### src/rtl/gh_ctrl_pkg.sv
// Shared definitions for the multicycle processor control unit.
//   state_e        : 4-bit FSM state encoding (also exported on the debug port)
//   OP_*           : 3-bit instruction opcodes
//   SRCB_*         : ALU operand-B select encodings
//   PCSRC_*        : next-PC source select encodings
//   ALUOP_*        : ALU-decoder class encodings
package gh_ctrl_pkg;

    typedef enum logic [3:0] {
        S_FETCH   = 4'd0,
        S_DECODE  = 4'd1,
        S_MEMADR  = 4'd2,
        S_MEMRD   = 4'd3,
        S_MEMWB   = 4'd4,
        S_MEMWR   = 4'd5,
        S_EXEC    = 4'd6,
        S_ALUWB   = 4'd7,
        S_ADDIEX  = 4'd8,
        S_ADDIWB  = 4'd9,
        S_BRANCH  = 4'd10,
        S_JUMP    = 4'd11,
        S_ILLEGAL = 4'd12
    } state_e;

    localparam logic [2:0] OP_RTYPE = 3'b000;
    localparam logic [2:0] OP_LW    = 3'b001;
    localparam logic [2:0] OP_SW    = 3'b010;
    localparam logic [2:0] OP_ADDI  = 3'b011;
    localparam logic [2:0] OP_BGT   = 3'b100;
    localparam logic [2:0] OP_BEQ   = 3'b101;
    localparam logic [2:0] OP_J     = 3'b110;
    localparam logic [2:0] OP_JAL   = 3'b111;

    localparam logic [1:0] SRCB_REG   = 2'b00;  // register B
    localparam logic [1:0] SRCB_FOUR  = 2'b01;  // constant 4 (PC increment)
    localparam logic [1:0] SRCB_IMM   = 2'b10;  // sign-extended immediate
    localparam logic [1:0] SRCB_BRIMM = 2'b11;  // immediate << 2 (branch target)

    localparam logic [1:0] PCSRC_ALU  = 2'b00;  // ALU result
    localparam logic [1:0] PCSRC_BR   = 2'b01;  // registered branch target
    localparam logic [1:0] PCSRC_JUMP = 2'b10;  // jump target

    localparam logic [1:0] ALUOP_ADD   = 2'b00;
    localparam logic [1:0] ALUOP_SUB   = 2'b01;
    localparam logic [1:0] ALUOP_FUNCT = 2'b10;
    localparam logic [1:0] ALUOP_GT    = 2'b11;

endpackage

### src/rtl/ctrl_outdec.sv
// Combinational decode of FSM state to datapath controls.
// Outputs depend only on the registered state (plus the branch/jump flavour
// flags captured in DECODE); the sole exceptions are the FETCH write strobes,
// which are qualified by mem_ready, and the reset override of all write
// strobes.
// Ports:
//   state            : current FSM state
//   is_bgt, is_jal   : registered instruction flavour for BRANCH / JUMP
//   mem_ready, reset : strobe qualifiers
//   remaining outputs: datapath strobes and selects
// Macro MULTICYCLE_CTRL_BGT_EN: when undefined branch_gt is tied to 0.
module ctrl_outdec
    import gh_ctrl_pkg::*;
(
    input  state_e     state,
    input  logic       is_bgt,
    input  logic       is_jal,
    input  logic       mem_ready,
    input  logic       reset,
    output logic       mem_req,
    output logic       iord,
    output logic       irwrite,
    output logic       pcwrite,
    output logic       memwrite,
    output logic       regwrite,
    output logic       memtoreg,
    output logic       regdst,
    output logic       alusrca,
    output logic       branch,
    output logic       branch_gt,
    output logic       link,
    output logic       illegal,
    output logic [1:0] alusrcb,
    output logic [1:0] pcsrc,
    output logic [1:0] aluop
);

`ifndef MULTICYCLE_CTRL_BGT_EN
    logic unused_is_bgt;
    assign unused_is_bgt = is_bgt;
`endif

    always_comb begin
        mem_req   = 1'b0;
        iord      = 1'b0;
        irwrite   = 1'b0;
        pcwrite   = 1'b0;
        memwrite  = 1'b0;
        regwrite  = 1'b0;
        memtoreg  = 1'b0;
        regdst    = 1'b0;
        alusrca   = 1'b0;
        branch    = 1'b0;
        branch_gt = 1'b0;
        link      = 1'b0;
        illegal   = 1'b0;
        alusrcb   = SRCB_REG;
        pcsrc     = PCSRC_ALU;
        aluop     = ALUOP_ADD;

        unique case (state)
            S_FETCH: begin
                mem_req = 1'b1;
                alusrcb = SRCB_FOUR;
                // Latch the instruction and advance PC only on the cycle
                // memory actually delivers it.
                irwrite = mem_ready;
                pcwrite = mem_ready;
            end
            S_DECODE: begin
                alusrcb = SRCB_BRIMM;
            end
            S_MEMADR: begin
                alusrca = 1'b1;
                alusrcb = SRCB_IMM;
            end
            S_MEMRD: begin
                iord    = 1'b1;
                mem_req = 1'b1;
            end
            S_MEMWB: begin
                memtoreg = 1'b1;
                regwrite = 1'b1;
            end
            S_MEMWR: begin
                // Write held for the whole access, wait cycles included.
                iord     = 1'b1;
                mem_req  = 1'b1;
                memwrite = 1'b1;
            end
            S_EXEC: begin
                alusrca = 1'b1;
                aluop   = ALUOP_FUNCT;
            end
            S_ALUWB: begin
                regdst   = 1'b1;
                regwrite = 1'b1;
            end
            S_ADDIEX: begin
                alusrca = 1'b1;
                alusrcb = SRCB_IMM;
            end
            S_ADDIWB: begin
                regwrite = 1'b1;
            end
            S_BRANCH: begin
                alusrca = 1'b1;
                branch  = 1'b1;
                pcsrc   = PCSRC_BR;
`ifdef MULTICYCLE_CTRL_BGT_EN
                if (is_bgt) begin
                    aluop     = ALUOP_GT;
                    branch_gt = 1'b1;
                end else begin
                    aluop     = ALUOP_SUB;
                end
`else
                aluop   = ALUOP_SUB;
`endif
            end
            S_JUMP: begin
                pcsrc   = PCSRC_JUMP;
                pcwrite = 1'b1;
                if (is_jal) begin
                    link     = 1'b1;
                    regwrite = 1'b1;
                end
            end
            S_ILLEGAL: begin
                illegal = 1'b1;
            end
            default: ;
        endcase

        // Architectural writes are suppressed for as long as reset is held.
        if (reset) begin
            irwrite  = 1'b0;
            pcwrite  = 1'b0;
            memwrite = 1'b0;
            regwrite = 1'b0;
        end
    end

endmodule

### src/rtl/multicycle_ctrl.sv
// Multicycle processor control unit: Moore FSM sequencing fetch, decode,
// execute, memory and writeback for an 8-opcode ISA.
// Ports:
//   clk, reset (sync, active-high), op (opcode), mem_ready (access done)
//   mem_req, iord, irwrite, pcwrite, memwrite, regwrite, memtoreg, regdst,
//   alusrca, branch, branch_gt, link, illegal : 1-bit strobes/selects
//   alusrcb, pcsrc, aluop : 2-bit selects
//   state : current FSM state (debug)
// Macro MULTICYCLE_CTRL_BGT_EN: defined -> op=100 executes as BGT;
// undefined -> op=100 traps through the ILLEGAL state.
module multicycle_ctrl
    import gh_ctrl_pkg::*;
(
    input  logic       clk,
    input  logic       reset,
    input  logic [2:0] op,
    input  logic       mem_ready,
    output logic       mem_req,
    output logic       iord,
    output logic       irwrite,
    output logic       pcwrite,
    output logic       memwrite,
    output logic       regwrite,
    output logic       memtoreg,
    output logic       regdst,
    output logic       alusrca,
    output logic       branch,
    output logic       branch_gt,
    output logic       link,
    output logic       illegal,
    output logic [1:0] alusrcb,
    output logic [1:0] pcsrc,
    output logic [1:0] aluop,
    output logic [3:0] state
);

    state_e state_q, state_d;
    // Branch/jump flavour captured in DECODE so BRANCH/JUMP never look at op.
    logic   is_bgt_q, is_bgt_d;
    logic   is_jal_q, is_jal_d;

    always_comb begin
        state_d  = state_q;
        is_bgt_d = is_bgt_q;
        is_jal_d = is_jal_q;

        unique case (state_q)
            S_FETCH: begin
                if (mem_ready) state_d = S_DECODE;
            end
            S_DECODE: begin
                is_bgt_d = (op == OP_BGT);
                is_jal_d = (op == OP_JAL);
                unique case (op)
                    OP_RTYPE:       state_d = S_EXEC;
                    OP_LW, OP_SW:   state_d = S_MEMADR;
                    OP_ADDI:        state_d = S_ADDIEX;
                    OP_BEQ:         state_d = S_BRANCH;
`ifdef MULTICYCLE_CTRL_BGT_EN
                    OP_BGT:         state_d = S_BRANCH;
`else
                    OP_BGT:         state_d = S_ILLEGAL;
`endif
                    OP_J, OP_JAL:   state_d = S_JUMP;
                    default:        state_d = S_ILLEGAL;
                endcase
            end
            S_MEMADR: begin
                state_d = (op == OP_SW) ? S_MEMWR : S_MEMRD;
            end
            S_MEMRD: begin
                if (mem_ready) state_d = S_MEMWB;
            end
            S_MEMWR: begin
                if (mem_ready) state_d = S_FETCH;
            end
            S_EXEC:    state_d = S_ALUWB;
            S_ADDIEX:  state_d = S_ADDIWB;
            S_MEMWB,
            S_ALUWB,
            S_ADDIWB,
            S_BRANCH,
            S_JUMP,
            S_ILLEGAL: state_d = S_FETCH;
            default:   state_d = S_FETCH;
        endcase
    end

    always_ff @(posedge clk) begin
        if (reset) begin
            state_q  <= S_FETCH;
            is_bgt_q <= 1'b0;
            is_jal_q <= 1'b0;
        end else begin
            state_q  <= state_d;
            is_bgt_q <= is_bgt_d;
            is_jal_q <= is_jal_d;
        end
    end

    assign state = state_q;

    ctrl_outdec u_outdec (
        .state     (state_q),
        .is_bgt    (is_bgt_q),
        .is_jal    (is_jal_q),
        .mem_ready (mem_ready),
        .reset     (reset),
        .mem_req   (mem_req),
        .iord      (iord),
        .irwrite   (irwrite),
        .pcwrite   (pcwrite),
        .memwrite  (memwrite),
        .regwrite  (regwrite),
        .memtoreg  (memtoreg),
        .regdst    (regdst),
        .alusrca   (alusrca),
        .branch    (branch),
        .branch_gt (branch_gt),
        .link      (link),
        .illegal   (illegal),
        .alusrcb   (alusrcb),
        .pcsrc     (pcsrc),
        .aluop     (aluop)
    );

endmodule
### config.mk
export PLATFORM = asap7
export DESIGN_NAME = multicycle_ctrl
export DESIGN_NICKNAME = d
export VERILOG_FILES = /design/src/rtl/gh_ctrl_pkg.sv /design/src/rtl/ctrl_outdec.sv /design/src/rtl/multicycle_ctrl.sv
export SDC_FILE = /design/constraint.sdc
export NUM_CORES = 1
export LEC_CHECK = 0
export BUFFER_PORTS_ARGS = -buffer_cell BUFx2_ASAP7_75t_R
export CORE_MARGIN = 1
export CORE_UTILIZATION = 25
export CORNER = TC
export CTS_BUF_LIST = BUFx16f_ASAP7_75t_R
export CTS_CLUSTER_DIAMETER = 30
export DETAILED_ROUTE_END_ITERATION = 6
export GPL_ROUTABILITY_DRIVEN = 0
export HOLD_SLACK_MARGIN = 3.0
export PLACE_DENSITY = 0.61
export SETUP_SLACK_MARGIN = 20.0
export SYNTH_ARGS = -nofsm -noshare
export SYNTH_HDL_FRONTEND = slang
export SYNTH_SLANG_ARGS = --single-unit
### constraint.sdc
# times in ps, capacitances in fF
create_clock -name clk -period 205 [get_ports clk]
set_input_delay 10.25 -clock clk [delete_from_list [all_inputs] [get_ports clk]]
set_output_delay 10.25 -clock clk [all_outputs]
set_load 5 [all_outputs]
# Word level (Yosys, flattened, before mapping)
# Memories as Yosys holds them, arrays and structs flattened.
# Cells that the tools add are included.
[word_totals] input_bits=6 mem_count=1 mem_bits_ro=32 word_cells=52 ff_bits=5 out_inout_bits=23
[mem_list] name="(no name shown)" depth=8 width=4 rd=1 rd_ports_with_merged_regs=0 write_ports=0 line="multicycle_ctrl.sv:54" text="unique case (op)"
[classes] n_reduce_logical=7 n_eq_ne=17 mux=25
[op_table] cell="4-bit one-hot mux with 7 select lines" count=1
[op_table] cell="4-bit equality test (second input constant)" count=5
[op_table] cell="4-bit by 3-bit equality test with 1-bit output (second input constant)" count=4
[op_table] cell="1-bit two-way mux" count=15
[op_table] cell="4-bit two-way mux" count=3
[op_table] cell="4-bit by 2-bit equality test with 1-bit output (second input constant)" count=2
[op_table] cell="2-bit one-hot mux with 2 select lines" count=2
[op_table] cell="2-bit != test (second input constant)" count=3
[op_table] cell="2-bit one-hot mux with 3 select lines" count=1
[op_table] cell="3-bit OR reduction" count=2
[op_table] cell="4-bit by 1-bit equality test with 1-bit output (second input constant)" count=1
[op_table] cell="4-bit logical NOT" count=1
[op_table] cell="1-bit one-hot mux with 2 select lines" count=2
[op_table] cell="2-bit OR reduction" count=2
[op_table] cell="4-bit OR reduction" count=1
[op_table] cell="3-bit by 2-bit equality test with 1-bit output (second input constant)" count=1
[op_table] cell="3-bit equality test (second input constant)" count=1
[op_table] cell="3-bit two-way mux" count=1
[op_table] cell="3-bit AND reduction" count=1

# Logic depth before layout (Yosys ltp)
# Gate-level depths: netlist of the first run.
[logic_depth] word_depth=4 mapped_depth=6 depth_no_buf=4

# Hierarchy
# A second synthesis of the first run with hierarchy kept.
[hier_totals] hier_cells=101 hier_area_um2=11.533
[by_module_without_submodules] module="multicycle_ctrl" cells_per_inst=55 n_inst=1 area_per_inst_um2=6.590 seq_area_each_um2=1.750
[by_module_without_submodules] module="ctrl_outdec" cells_per_inst=46 n_inst=1 area_per_inst_um2=4.943 seq_area_each_um2=0.000

# Least setup slack after synthesis of the first run
# Ideal clock, no wire load.
[synth_path] kind="reg2out" start="register state_q[3], in the netlist state[3]" end="output port aluop[0]" stages_incl_launch_ff=5 required_ps=194.8 path_slack_ps=-7.3 t_arrival_ps=202.1 n_path_buf=2 path_cell_list="DFFHQNx1 BUFx3 INVx2 AND4x1 BUFx2"
[synth_between] elab_chain_cells=2 elab_cells_between_ends=3 classes_between="eq/ne (2); mux (1)"
[synth_rtl] element="start, declared" line="multicycle_ctrl.sv:37" text="state_e state_q, state_d;"
[synth_rtl] element="start signal, assigned" line="multicycle_ctrl.sv:95" text="state_q <= state_d;"
[synth_rtl] element="4-bit equality test / 4-bit by 3-bit equality test with 1-bit output (equally long branches)" line="ctrl_outdec.sv:61" text="unique case (state)"
[synth_rtl] element="2-bit one-hot mux with 2 select lines *" line="ctrl_outdec.sv:61"
[synth_rtl] element="end, declared" line="multicycle_ctrl.sv:33" text="output logic [1:0] aluop,"
# Mark *: on every way between the ends. The rest lies on a longest branch, timed or not.

# Worst setup path after layout of the first run
[layout_path] start="register state_q[0], in the netlist state[0]" end="output port alusrcb[1]"
[layout_between] elab_chain_cells=3 elab_cells_between_ends=6 classes_between="eq/ne (3); mux (1); reduce/logical (2)"
[layout_rtl] element="4-bit by 2-bit equality test with 1-bit output / 4-bit equality test (equally long branches)" line="ctrl_outdec.sv:61"
[layout_rtl] element="2-bit OR reduction (no line)"
[layout_rtl] element="2-bit one-hot mux with 3 select lines *" line="ctrl_outdec.sv:61"
[layout_rtl] element="end, declared" line="multicycle_ctrl.sv:31" text="output logic [1:0] alusrcb,"
# Marked as above.

==> results.yml, run 1 <==
finish:
  final_util_pct: 51.9
  drive_gt1_share_pct: 68.2
  nets: 139
  num_antenna_cells: 0
  area_delta_synth_final_pct: 95.4
placement:
  post-dp-hpwl_microns: 191
  port-buffer-count: 27
  dp_worst_setup_slack_ps: -9.82
clock_network:
  cts_tree: "built"
  cts-root-buf: "BUFx16f"
  cts.clk_slew.worst_paths_ps: 7
  clockBufferDepth: 2
  cts_num_sinks: 5
  clk_latency_ps: 34
  htree_num_levels: 1
  numCtsBuffers: 3
floorplanning:
  rows: 21
  die_y_microns: 7.98
  ios: 29
  die_area_sq_um: 63.7
  core_sq_um: 33.7
  dieWidth_microns: 7.98
  start_util_pct: 26.5
pwr:
  intPower_mw: 0.428
  p_clk_share_pct: 18.0
  combPwrFrac_pct: 73.4
  p_total_mw: 0.684
  power_density_nw_per_um2: 39100
  vdd_drop_max_v: 0.00942
  netSwitchingFraction_pct: 37.4
  p_sw_mw: 0.256
  leakagePower_nw: 22.3
  p_seq_share_pct: 8.6
synth:
  synth.distinct_cells: 27
  synth_compound_area_share_pct: 22.8
  synth-simple-area-share_pct: 38.0
  yosys_warnings: 1
  async_reset_ff_share_pct: 0
  synth_nets: 90
  netlist.top_cell.by_area: "DFFHQNx1"
  syn-cell-area_sq_um: 8.94
  synth_area_leaders: "DFFHQNx1 16%, AND3x1 12%, AND4x1 8.0%, OA211x2 7.8%, AND2x2 4.9%"
  syn_inst: 84
  avgSynthCellArea_sq_um: 0.106
  synth_adder_area_share_pct: 0
  synthFlopType: "DFFHQNx1"
  synth_commonest_cells: "12 x AND3x1, 7 x AND4x1, 7 x INVx1"
  yosysSeqAreaShare_pct: 16.3
  synth_most_common_cell: "AND3x1"
  synth_comb_area_leader: "simple AND/OR/NAND/NOR gates"
  synthXorXnorAreaFrac_pct: 5.55
  ys_ff_latch: 5
  synth_top_area_share_pct: 16.3
grt:
  grt_max_degree: 11
  grt_pass1_wl_microns: 444
  overflow: 0
  grt_pass1_vias: 1018
  grt_usage_pct: 5.78
critical_path:
  worst-path-stages: 4
  cpPeakStageDelay_ps: 74
  endpoint_kind: "output pin"
  rrSetupSlack_ps: -25
  crit_arrival_ps: 227
  cpLargestDelayFamily: "flip-flops"
  setup.worst_path.class: "reg -> out"
  crit_path_start_kind: "register"
  crit_path_max_fanout: 6
  worstRegToRegCells: 7
  crit_chain: "BUFx3, AND3x1, OR3x2, BUFx2"
  required_ps: 195
  critPathSlowestCell: "DFFHQNx2"
  path_buf_inv: 2
sta:
  worst_pin_slew_ps: 59.8
  maxSlewHeadroom_pct: 81.3
  clock_skew_ps: 0.847
  rsz0062_at_grt: "yes"
  min_period_ps: 237
  fin_crit_sh_pct: 116
  hold_viol_final: 0
  fmax_mhz: 4210
  setup_violations: 20
  fin_ws_ps: -32.4
  maxSlewViolCount: 0
routing:
  routed_wl_microns: 280
  remaining_drc_errors: 0
  routed-wl-m3_microns: 145
  wl_m2_microns: 95
  ant_nets: 0
  wire_per_inst_microns: 1.61
  dr_total_vias: 975
  viasPerCell: 5.60
  drt_iter0_markers: 22
  wl_m4_microns: 22
  dr.pass1.iters: 3
flow_run:
  drv_cap: 0
outcome:
  status: "complete, but fails checks"
  violations: "setup timing"
hold_path:
  min_path_cells: 3
  hold_class: "in -> reg"
-- metrics by stage --
step	instances	instance area, sq um	hold slack [ps]	TNS, ps
CTS	172	17.2	23.1	-342
global route	174	17.5	23.9	-466
finish	174	17.5	23.5	-390
global placement	159	13.4	58.6	-29.7
floorplan	84	9.71	33.4	-0.769
detailed placement	159	13.4	59.1	-44.5
-- worst reg2reg max path, stage delays in order, from the launching register on --
cell and delay, ps:
DFFHQNx1 60, BUFx6f 27, BUFx6f 19, BUFx6f 15, AND4x1 27, AO21x1 17, AO32x1 26, OA211x2 26
-- area by class of cell --
type | instances | area [sq um]
fillers | 169 | 16.2
multi-input cells | 57 | 6.75
repair buffers | 54 | 6.30
flip-flops and latches | 5 | 1.47
well taps | 42 | 1.22
clock buffers | 3 | 0.962
inverters | 11 | 0.671
clock inverters | 1 | 0.0437
tie cells | 1 | 0.0437
-- state kept, by name (all words and copies together), names as in the netlist --
signal / count
state: 4
is_jal_q: 1
-- per-layer routing --
metal,up-vias,GRT usage [%],share of wire [%]
M1,393,-,-
M2,502,10.9,34
M3,59,12.9,52
M4,21,1.57,7.9
M5,0,2.66,5.7
M6,0,0,0
M7,-,0,0
-- cell families after synthesis --
group | Yosys count
buffers and inverters | 21
and+or+nand+nor | 36
AOI/OAI and AO/OA | 18
other | 1
xor gates and xnor gates | 3
DFF | 5
-- power by group through the flow --
| stage | sequential (mW) | combinational, mW | clock, mW |
|---|---|---|---|
| floorplan | 0.0557 | 0.284 | 0 |
| global placement | 0.0578 | 0.380 | 0 |
| detailed placement | 0.0581 | 0.381 | 0 |
| CTS | 0.0588 | 0.488 | 0.123 |
| global route | 0.0595 | 0.517 | 0.126 |
| finish | 0.0588 | 0.501 | 0.123 |
-- path summary, 6_finish.rpt --
check | endpoint | startpoint
max reg2reg | state[0]$_SDFFE_PP0P_ | state[2]$_SDFFE_PP0P_
min | is_jal_q$_SDFFE_PP0P_ | op[0]
min reg2reg | is_jal_q$_SDFFE_PP0P_ | is_jal_q$_SDFFE_PP0P_
max | alusrcb[1] | state[0]$_SDFFE_PP0P_
-- cells in the final DEF, fill, tap and decap left out, types with 2 or more instances in the layout --
master and n:
DFFHQNx1 4, BUFx2 8, BUFx16f 3, INVx1 7, AND3x4 3, XOR2x2 2, AO21x1 4, AND3x1 9
AND4x1 5, INVx4 2, AO32x1 3, BUFx6f 29, AND4x2 2, OA21x2 2, OA211x2 6, BUFx3 17
OR3x1 3, AND2x4 2, AND2x2 3
-- timing repair --
item	in CTS	in global routing
hold buffers	0	0
setup endpoints to repair	25	25
setup buffers	9	2
gates resized for setup	70	2
pin swaps	15	4
(Power assumes the default switching activity.)
==> run 2: changes to the inputs <==
CORE_UTILIZATION = 43   (was 25)
PLACE_DENSITY = 0.86   (was 0.61)
==> run 2 against run 1 <==
The run still ends with setup timing unresolved. Maximum frequency down 1.7%. Non-clock buffer count down 1. Final cell count down 6.3%. First-iteration DRC count down 59%. Clock skew up 0.16 ps. Routed wire length up 31%. Count of clock-buffer cells in the layout unchanged. Clock power about the same. Sequential power down 9.4%. Power up 4.6%. Critical path type unchanged. Critical endpoint is now regwrite. Largest power group unchanged.
==> results.yml, run 2 (synthesized netlist as in run 1, its figures left out) <==
finish:
  num_antenna_cells: 0
  layout_common_cells: "22 x BUFx6f, 18 x BUFx3, 9 x AND3x1, 9 x BUFx2, 7 x INVx1"
  largest_register_ffs: 4
  drive_gt1_share_pct: 67.2
  final_area_sq_um: 17.3
  nets: 138
  area_delta_synth_final_pct: 93.3
  layout_commonest_cell: "BUFx6f"
clock_network:
  htree_num_levels: 1
  clockBufferDepth: 2
  cts.clk_slew.worst_paths_ps: 7
  cts-root-buf: "BUFx16f"
  clk_latency_ps: 35
  numCtsBuffers: 3
  cts_num_sinks: 5
  cts_tree: "built"
routing:
  dr_total_vias: 1087
  dr.pass1.iters: 3
  routed_wl_microns: 368
  viasPerCell: 6.67
  ant_nets: 0
  remaining_drc_errors: 0
  wire_per_inst_microns: 2.26
  drt_iter0_markers: 9
critical_path:
  worstReg2RegEnd: "state[1]$_SDFFE_PP0P_"
  endpoint_kind: "output pin"
  crit_top_cell: "BUFx6f"
  crit_end: "regwrite"
  cpLargestDelayFamily: "compound AO/OA/AOI/OAI gates"
  path_buf_inv: 3
  cpPeakStageDelay_ps: 58
  cp-startpoint: "state[0]$_SDFFE_PP0P_"
  critPathSlowestCell: "DFFHQNx1"
  setup.worst_path.class: "reg -> out"
  worstRegToRegCells: 6
  crit_arrival_ps: 231
  worst-path-stages: 6
  r2r-start: "state[0]$_SDFFE_PP0P_"
  rrSetupSlack_ps: -24
  crit_path_max_fanout: 6
  crit_path_start_kind: "register"
  crit_chain: "BUFx6f, INVx5, OA211x2, AO22x2, AND2x4, BUFx6f"
  required_ps: 195
outcome:
  status: "complete, but fails checks"
  violations: "setup timing"
sta:
  hold_viol_final: 0
  fmax_mhz: 4140
  fin_crit_sh_pct: 118
  setup_violations: 23
  fin_ws_ps: -36.5
  tns_ps: -406
  rsz0062_at_grt: "yes"
  min_period_ps: 241
  maxSlewViolCount: 0
  clock_skew_ps: 1.01
  worst_pin_slew_ps: 62.3
  maxSlewHeadroom_pct: 80.5
placement:
  dpl_cell_area_sq_um: 12.6
  dp_worst_setup_slack_ps: -14.0
  port-buffer-count: 27
  post-dp-hpwl_microns: 169
pwr:
  intPower_mw: 0.436
  netSwitchingFraction_pct: 39.0
  p_clk_share_pct: 17.5
  combPwrFrac_pct: 75.1
  p_seq_share_pct: 7.5
  p_sw_mw: 0.279
  leakagePower_nw: 22.5
  power_density_nw_per_um2: 41400
  vdd_drop_max_v: 0.0161
grt:
  grt_pass1_wl_microns: 498
  grt_max_degree: 14
  grt_pass1_vias: 1011
  grt_usage_pct: 9.40
  overflow: 0
floorplanning:
  die_area_sq_um: 43.0
  rows: 16
  die_y_microns: 6.56
  start_util_pct: 46.2
  ios: 29
  dieWidth_microns: 6.56
  core_sq_um: 19.4
hold_path:
  hold_class: "in -> reg"
flow_run:
  drv_cap: 0
==> run 2: how the worst min path moves through the flow <==
stage                     start               endpoint  slack, ps  cells past startpoint
after global placement    op[0]  is_jal_q$_SDFFE_PP0P_         58                      3
after CTS                 op[0]  is_jal_q$_SDFFE_PP0P_         22                      3
final                     op[0]  is_jal_q$_SDFFE_PP0P_         24                      3
after detailed placement  op[0]  is_jal_q$_SDFFE_PP0P_         58                      3
after global routing      op[0]  is_jal_q$_SDFFE_PP0P_         26                      3
after floorplan           op[1]  is_jal_q$_SDFFE_PP0P_         33                      2
==> run 2: layer usage <==
metal  GRT usage, %  routed length, microns  vias up
M1                -                       -      392
M4             2.48                      35       22
M5             4.67                      18        0
M3             21.1                     200       86
M7                0                       0        -
M2             17.1                     113      587
M6                0                       0        0
==> run 2: cell type report <==
type	instances	area, sq um
clock buffer	3	0.962
clock inverter	1	0.0437
fill	54	2.08
inverter	11	0.729
multi-input combinational	57	6.77
sequential	5	1.46
tap	32	0.933
tie	1	0.0437
timing repair buffer	53	6.34
==> run 2: repair_timing <==
item,in CTS,in global routing
resized for setup,58,13
pin swaps,15,11
setup buffers,11,5
hold buffers,0,0
setup endpoints to repair,24,24
==> run 2: power groups by stage <==
stage	sequential, mW	combinational (mW)	clock (mW)
final	0.0533	0.537	0.125
after global routing	0.0537	0.546	0.126
after CTS	0.0524	0.467	0.124
after detailed placement	0.0557	0.361	0
after global placement	0.0553	0.360	0
after floorplan	0.0557	0.284	0
==> run 2: tightest hold or removal path, delay by kind of cell <==
family                 cells  cell delay [ps]
buffers and inverters      1               19
AND/OR/NAND/NOR            1               17
AO/OA/AOI/OAI              1               22
==> run 2: stage by stage <==
stage          power, mW  hold WS (ps)  util (%)  cells
2_1_floorplan      0.340          33.4         -     84
3_3_place_gp       0.415          58.4      65.1    143
3_5_place_dp       0.417          58.5      65.1    143
4_1_cts            0.643          22.4      83.7    158
5_1_grt            0.726          25.8      89.2    163
6_report           0.715          23.8      89.2    163
